$ cat src/rtl/clk_div_ctrl.sv
// rtl/clk_div_ctrl.sv - programmable clock divider with burst length, graceful stop
// and configuration staged to take effect at half-period boundaries
module clk_div_ctrl #(
   parameter int          WIDTH        = 32,
   parameter int unsigned DEFAULT_HALF = 4999999,
   parameter int          BW           = 16
) (
   input  logic             clk,
   input  logic             rst_n,
   input  logic             start,
   input  logic             stop,
   input  logic             cfg_valid,
   input  logic [WIDTH-1:0] cfg_half,
   input  logic [BW-1:0]    cfg_burst,
   output logic             cfg_ready,
   output logic             clk_out,
   output logic             tick,
   output logic             running,
   output logic             done,
   output logic [BW-1:0]    periods
);

   localparam logic [WIDTH-1:0] RST_HALF = WIDTH'(DEFAULT_HALF);

   typedef enum logic [1:0] {
      IDLE = 2'd0,
      RUN  = 2'd1,
      STOP = 2'd2
   } state_t;

   state_t           state, state_nx;
   logic [WIDTH-1:0] cntr, cntr_nx;
   logic [WIDTH-1:0] act_half, act_half_nx;
   logic [WIDTH-1:0] pend_half, pend_half_nx;
   logic [BW-1:0]    act_burst, act_burst_nx;
   logic [BW-1:0]    pend_burst, pend_burst_nx;
   logic [BW-1:0]    periods_nx, periods_inc;
   logic             pend_flag, pend_flag_nx;
   logic             clk_out_nx, tick_nx, done_nx, running_nx, cfg_ready_nx;
   logic             accept, term, fall, burst_end, to_idle;

   assign periods_inc = periods + 1'b1;

   always_ff @(posedge clk or negedge rst_n) begin
      if (!rst_n) begin
         state      <= IDLE;
         cntr       <= '0;
         clk_out    <= 1'b0;
         tick       <= 1'b0;
         done       <= 1'b0;
         running    <= 1'b0;
         periods    <= '0;
         cfg_ready  <= 1'b1;
         act_half   <= RST_HALF;
         act_burst  <= '0;
         pend_half  <= '0;
         pend_burst <= '0;
         pend_flag  <= 1'b0;
      end else begin
         state      <= state_nx;
         cntr       <= cntr_nx;
         clk_out    <= clk_out_nx;
         tick       <= tick_nx;
         done       <= done_nx;
         running    <= running_nx;
         periods    <= periods_nx;
         cfg_ready  <= cfg_ready_nx;
         act_half   <= act_half_nx;
         act_burst  <= act_burst_nx;
         pend_half  <= pend_half_nx;
         pend_burst <= pend_burst_nx;
         pend_flag  <= pend_flag_nx;
      end
   end

   always_comb begin
      state_nx      = state;
      cntr_nx       = cntr;
      clk_out_nx    = clk_out;
      tick_nx       = 1'b0;
      done_nx       = 1'b0;
      periods_nx    = periods;
      act_half_nx   = act_half;
      act_burst_nx  = act_burst;
      pend_half_nx  = pend_half;
      pend_burst_nx = pend_burst;
      pend_flag_nx  = pend_flag;
      to_idle       = 1'b0;
      accept        = cfg_valid && cfg_ready;
      term          = (state != IDLE) && (cntr == act_half);
      fall          = term && clk_out;
      burst_end     = fall && (act_burst != '0) && (periods_inc == act_burst);

      case (state)
         IDLE: begin
            cntr_nx    = '0;
            clk_out_nx = 1'b0;
            if (start && !stop) begin
               state_nx   = RUN;
               periods_nx = '0;
            end
         end
         RUN, STOP: begin
            if (term) begin
               cntr_nx    = '0;
               clk_out_nx = !clk_out;
               tick_nx    = 1'b1;
            end else begin
               cntr_nx = cntr + 1'b1;
            end
            if (fall) begin
               periods_nx = periods_inc;
            end
            if (state == RUN && stop && !clk_out) begin
               // Stopping in the low phase ends at once; a rise due now is suppressed.
               to_idle    = 1'b1;
               clk_out_nx = 1'b0;
               tick_nx    = 1'b0;
            end else if (fall && (state == STOP || stop || burst_end)) begin
               to_idle = 1'b1;
            end else if (state == RUN && stop) begin
               state_nx = STOP;
            end
         end
         default: state_nx = IDLE;
      endcase

      if (to_idle) begin
         state_nx = IDLE;
         cntr_nx  = '0;
         done_nx  = 1'b1;
      end

      // A staged config lands at a half-period boundary or when the run ends.
      if (pend_flag && (term || to_idle)) begin
         act_half_nx  = pend_half;
         act_burst_nx = pend_burst;
         pend_flag_nx = 1'b0;
      end

      if (accept) begin
         if (state == IDLE || to_idle) begin
            act_half_nx  = cfg_half;
            act_burst_nx = cfg_burst;
         end else begin
            pend_half_nx  = cfg_half;
            pend_burst_nx = cfg_burst;
            pend_flag_nx  = 1'b1;
         end
      end

      running_nx   = (state_nx != IDLE);
      cfg_ready_nx = !pend_flag_nx;
   end

endmodule

$ cat config.mk
export PLATFORM = asap7
export DESIGN_NAME = clk_div_ctrl
export DESIGN_NICKNAME = d
export VERILOG_FILES = /design/src/rtl/clk_div_ctrl.sv
export SDC_FILE = /design/constraint.sdc
export NUM_CORES = 1
export LEC_CHECK = 0
export BUFFER_PORTS_ARGS = -buffer_cell BUFx2_ASAP7_75t_R
export CAP_MARGIN = 0
export CORE_MARGIN = 1
export CORE_UTILIZATION = 30
export CORNER = WC
export CTS_CLUSTER_DIAMETER = 25
export DETAILED_ROUTE_END_ITERATION = 8
export SYNTH_ARGS = -nofsm -noshare
export SYNTH_HDL_FRONTEND = slang
export SYNTH_SLANG_ARGS = --single-unit
export TNS_END_PERCENT = 100
$ cat constraint.sdc
# times in ps, capacitances in fF
create_clock -name clk -period 660 [get_ports clk]
set_input_delay 33 -clock clk [delete_from_list [all_inputs] [get_ports clk]]
set_output_delay 33 -clock clk [all_outputs]
set_load 1 [all_outputs]
== Word-level counts from Yosys, hierarchy flattened ==
Index checks and enable logic that the tools add are counted.

* $add $sub $neg: 2
* Equality and inequality tests: 7
* Multiplexer cells: 31
* Bitwise operators: 1
* Reduce and logical (&&, ||, !) cells: 27

{| class="wikitable"
|+ Operator list
! kind !! number
|-
| $mux W32 || 5
|-
| $mux W16 || 5
|-
| $pmux W32 S2 || 1
|-
| $add A32 B1 Y32 const B || 1
|-
| $eq A32 B32 Y1 || 1
|-
| $pmux W16 S2 || 1
|-
| $add A16 B1 Y16 const B || 1
|-
| $eq A16 B16 Y1 || 1
|-
| $reduce_bool A16 Y1 || 1
|-
| $mux W1 || 12
|-
| $logic_and A1 B1 Y1 || 10
|-
| $mux W2 || 5
|-
| $reduce_bool A2 Y1 || 3
|-
| $logic_or A1 B1 Y1 || 4
|-
| $ne A2 B2 Y1 const B || 2
|-
| $pmux W2 S2 || 1
|-
| $reduce_and A2 Y1 || 2
|-
| $logic_not A1 Y1 || 3
|-
| $ne A3 B3 Y1 const B || 1
|-
| $reduce_and A3 Y1 || 1
|-
| $reduce_bool A3 Y1 || 1
|-
| $eq A2 B1 Y1 const B || 1
|-
| $eq A2 B2 Y1 const B || 1
|-
| $logic_not A2 Y1 || 1
|-
| 3 further kinds || 3
|}

* Bits in registers: 152

== Longest topological paths before layout ==
* Depth after elaboration: 16
* Mapped depth: 14
* Depth with buffers taken out: 9

== Least setup slack after synthesis ==
No wires, ideal clock.

* Path type: flip-flop to flip-flop
* Start: reg periods[7]
* End: reg pend_half[22]
* Library setup time: 34.2 ps
* Arrival time: 694.0 ps
* Data required time: 625.8 ps
* Path slack: -68.2 ps
* Stages on the path, launching flop included: 14
* Buffers on the path: 4
* Path through: DFFASRHQNx1 > BUFx6f > OR4x1 > BUFx3 > OR5x1 > OR3x1 > AND5x1 > AND5x1 > OA211x2 > OA21x2 > BUFx6f > NOR3x1 > BUFx2 > OA21x2

* Longest elaborated chain between the ends: 11

{| class="wikitable"
|+ RTL lines
! what !! RTL line !! RTL
|-
| from (decl) || 20 || <nowiki>output logic [BW-1:0] periods</nowiki>
|-
| from (signal assigned) || 66 || <nowiki>periods <= periods_nx;</nowiki>
|-
| $add A16 B1 Y16 || 42 || <nowiki>assign periods_inc = periods + 1'b1;</nowiki>
|-
| $eq A16 B16 Y1 || 92 || <nowiki>burst_end = fall && (act_burst != '0) && (periods_inc == act_burst);</nowiki>
|-
| $logic_and A1 B1 Y1 || 92 ||
|-
| $logic_or A1 B1 Y1 || 119 || <nowiki>end else if (fall && (state == STOP || stop || burst_end)) begin</nowiki>
|-
| $logic_and A1 B1 Y1 || 119 ||
|-
| $mux W1 || 119 ||
|-
| $mux W1 || 114 || <nowiki>if (state == RUN && stop && !clk_out) begin</nowiki>
|-
| $mux W1 || 94 || <nowiki>case (state)</nowiki>
|-
| $logic_or A1 B1 Y1 || 142 || <nowiki>if (state == IDLE || to_idle) begin</nowiki>
|-
| $not A1 Y1 (no line) || -- ||
|-
| $reduce_and A2 Y1 (no line) || -- ||
|-
| to (signal assigned) || 70 || <nowiki>pend_half <= pend_half_nx;</nowiki>
|-
| to (decl) || 34 || <nowiki>logic [WIDTH-1:0] pend_half, pend_half_nx;</nowiki>
|}

No other way between the ends.
A chain may end at the register's enable or synchronous reset.

== Worst setup path after layout ==
* Start: reg periods[2]
* End: reg pend_half[5]

The elaborated chain is that of the path after synthesis.

==> flow_summary_export.csv <==
group,metric,value,unit
sta,finalHoldViolCount,0,
pwr,worst_ir_drop_vdd,1.70,mV
sta,rsz0062_at_grt,"yes",
sta,setup_violations,98,
setup_path,critPathArrivalTime,790,ps
min_path,hold_start,"cfg_half[27]",
global_route,grt_max_degree,69,
floorplan,row_count,78,
detailed_routing,drc,0,
job,max_cap_violations,0,
finish,layout.nets,1401,
setup_path,path_max_fanout,14,
place,port_buffers,73,
sta,postLayoutSetupSlackWorst,-34.8,ps
floorplan,core,445,µm²
synth,synth_cells,951,
clocking,cts.sinks,152,
detailed_routing,wl_m2,1400,µm
detailed_routing,drt-initial-drc-count,222,
detailed_routing,viasPerCell,7.03,
finish,nFillCells,2132,
synth,syn_area_per_cell,0.141,µm²
global_route,grt_pass1_wl,5160,µm
floorplan,die_w,23.1,µm
sta,finalSetupTns,-2970,ps
global_route,grt_usage,7.58,%
run_status,status,"finished with violations",
min_path,hold_class,"input port to flip-flop",
clocking,htreeDepth,4,
global_route,grt.overflow.total,0,
synth,synth-seq-cells,152,
detailed_routing,wl_m4,235,µm
floorplan,die_h,23.1,µm
clocking,root_buffer,"BUFx4",
clocking,clk_pin_slew,25,ps
sta,slew_headroom,33.0,%
clocking,tritoncts,"built",
setup_path,endpoint_kind,"flip-flop",
synth,async_reset_ff_share,100,%
sta,fin_skew,7.91,ps
synth,synthFlopType,"DFFASRHQNx1",
setup_path,timing.rr.start,"periods[2]",
place,hpwl,2270,µm
setup_path,critPathKind,"flip-flop to flip-flop",
detailed_routing,routed_wl,3360,µm
finish,syn_to_final_growth,26.6,%
setup_path,crit_path_start_kind,"flip-flop",
pwr,power_leakage,1860,nW
synth,synth.area.top_cells,"DFFASRHQNx1, OA21x2, AO21x1",
sta,max_freq,1.44,GHz
detailed_routing,via_count,10668,
clocking,cts_buffers,17,
run_status,violations,"negative setup slack",
floorplan,die-area,535,µm²
detailed_routing,dr.pass1.iters,4,
synth,synth_largest_area_cell,"DFFASRHQNx1",
synth,ys_types,34,
synth,ys_seq_area_share,43.0,%
detailed_routing,post_drt_wl_per_cell,2.22,µm
pwr,finalPower,1.07,mW
floorplan,io-pin-count,74,
synth,synth_top_cell_area_share,43.0,%
pwr,p_per_area,6310,mW/mm²
synth,ys_warn_count,1,
finish,drive_above_1_share,43.8,%
place,gp_congestion,0.571,
sta,worstMarginPinSlew,214,ps
synth,synth_area,134,µm²
sta,period_share,105,%
detailed_routing,routed-wl-m3,1660,µm
setup_path,crit_required,755,ps
sta,fin_crit,695,ps
setup_path,crit_start,"periods[2]",
clocking,clock_path_buffers,2,
global_route,grt_pass1_vias,9525,
sta,drv_slew,0,
finish,diodes,0,
floorplan,initial_core_util,30.2,%
clocking,clk_latency,128,ps
detailed_routing,postRouteAntennaNets,0,
==> critical path, stage by stage, from the launching register on <==
cell and delay (ps):
DFFASRHQNx1 95, OR4x1 82, BUFx6f 41, OR4x1 58
OA21x2 28, OA211x2 54, AND5x2 37, OA211x2 53
OA21x2 44, BUFx6f 35, NOR3x2 25, BUFx6f 38
BUFx12f 31, OA21x2 34
==> layer usage <==
metal | vias to the layer above | part of all wire, % | global-route usage, %
M7 | - | 0 | 0
M6 | 0 | 0 | 0
M5 | 0 | 2.1 | 1.90
M4 | 67 | 7.0 | 1.42
M3 | 574 | 49 | 15.2
M2 | 6044 | 42 | 18.5
M1 | 3983 | - | -
==> report_power, final <==
| group | total, mW | internal [mW] | leakage (nW) | switching [mW] |
|---|---|---|---|---|
| Sequential | 0.345 | 0.299 | 346 | 0.0457 |
| Combinational | 0.527 | 0.287 | 1410 | 0.239 |
| Clock | 0.199 | 0.114 | 102 | 0.0853 |
| Total | 1.07 | 0.699 | 1860 | 0.370 |
==> layout make-up <==
cell class | instances | area, µm² | share of cell area [%]
Clock inverter | 8 | 0.714 | 0.421
Inverter | 103 | 4.51 | 2.65
Timing Repair Buffer | 313 | 27.2 | 16.0
Clock buffer | 24 | 4.48 | 2.64
Tap cell | 156 | 4.55 | 2.68
Sequential cell | 152 | 57.6 | 34.0
Multi-Input combinational cell | 609 | 64.0 | 37.7
Tie cell | 152 | 6.65 | 3.92
==> sequential cells by signal, indices dropped and copies added, names as in the netlist <==
signal      flops
pend_burst     16
pend_flag       1
pend_half      32
cfg_ready       1
periods        16
running         1
state           2
tick            1
done            1
act_half       32
clk_out         1
cntr           32
act_burst      16
==> path summary, 6_finish.rpt <==
path / end / slack (ps) / depth (start not counted)
min in group asynchronous: pend_half[14] / 11 / 5
setup / recovery: pend_half[5] / -35 / 13
hold / removal: pend_half[27] / 7 / 4
hold reg to reg: cntr[31] / 99 / 2
max in group asynchronous: act_half[19] / 502 / 5
setup reg to reg: pend_half[5] / -35 / 13
==> cells by family (layout without fill, tap and decap cells) <==
family	count (synthesis)	count (layout)	share of synthesized area (%)
simple gates	233	233	16.6
compound gates	341	341	26.7
xor+xnor	35	35	4.19
buf+inv	189	448	9.52
flops	152	152	43.0
other cells	1	152	0.0326
==> metrics by stage <==
stage / cells / cell area [µm²] / hold WS [ps] / util (%) / setup slack, ps
2_1_floorplan: 1102 / 141 / -9.84 / - / -46.8
3_3_place_gp: 1360 / 152 / 59.3 / 34.2 / -32.0
3_5_place_dp: 1360 / 152 / 61.2 / 34.2 / -38.4
4_1_cts: 1500 / 168 / 0.414 / 37.8 / -27.1
5_1_grt: 1517 / 170 / -0.111 / 38.2 / -49.2
6_report: 1517 / 170 / 6.83 / 38.2 / -34.8
==> layout by cell type, fill, tap and decap left out, types with 17 or more instances in the layout <==
cell / netlist / layout
BUFx10: 0 / 19
OA211x2: 54 / 54
BUFx6f: 11 / 23
INVx1: 103 / 103
BUFx2: 66 / 265
DFFASRHQNx1: 152 / 152
TIEHIx1: 1 / 152
NAND2x1: 52 / 52
OR3x1: 39 / 39
OA21x2: 130 / 130
XOR2x2: 22 / 22
OR2x2: 17 / 17
AO21x1: 90 / 90
OR4x1: 72 / 72
OAI21x1: 39 / 39
==> synth_stat cells (4+ instances only) <==
cell type    number
DFFASRHQNx1     152
OA21x2          130
INVx1           103
AO21x1           90
OR4x1            72
BUFx2            66
OA211x2          54
NAND2x1          52
OAI21x1          39
OR3x1            39
XOR2x2           22
OR2x2            17
XNOR2x2          13
BUFx6f           11
NOR2x1           11
AND2x2           10
AND3x1            9
OAI22x1           9
AND4x1            8
AO22x1            7
BUFx12f           6
OR5x1             5
AND5x1            4
AOI21x1           4
==> repair_timing <==
| action | in CTS | in global routing |
|---|---|---|
| pin swaps | 8 | 13 |
| endpoints found under the hold margin | 168 | 16 |
| hold buffers | 88 | 15 |
| cloned | 12 | 1 |
| setup buffers | 8 | 1 |
| endpoints found under the setup margin | 98 | 104 |
No activity file was read; power rests on OpenSTA's default activity.
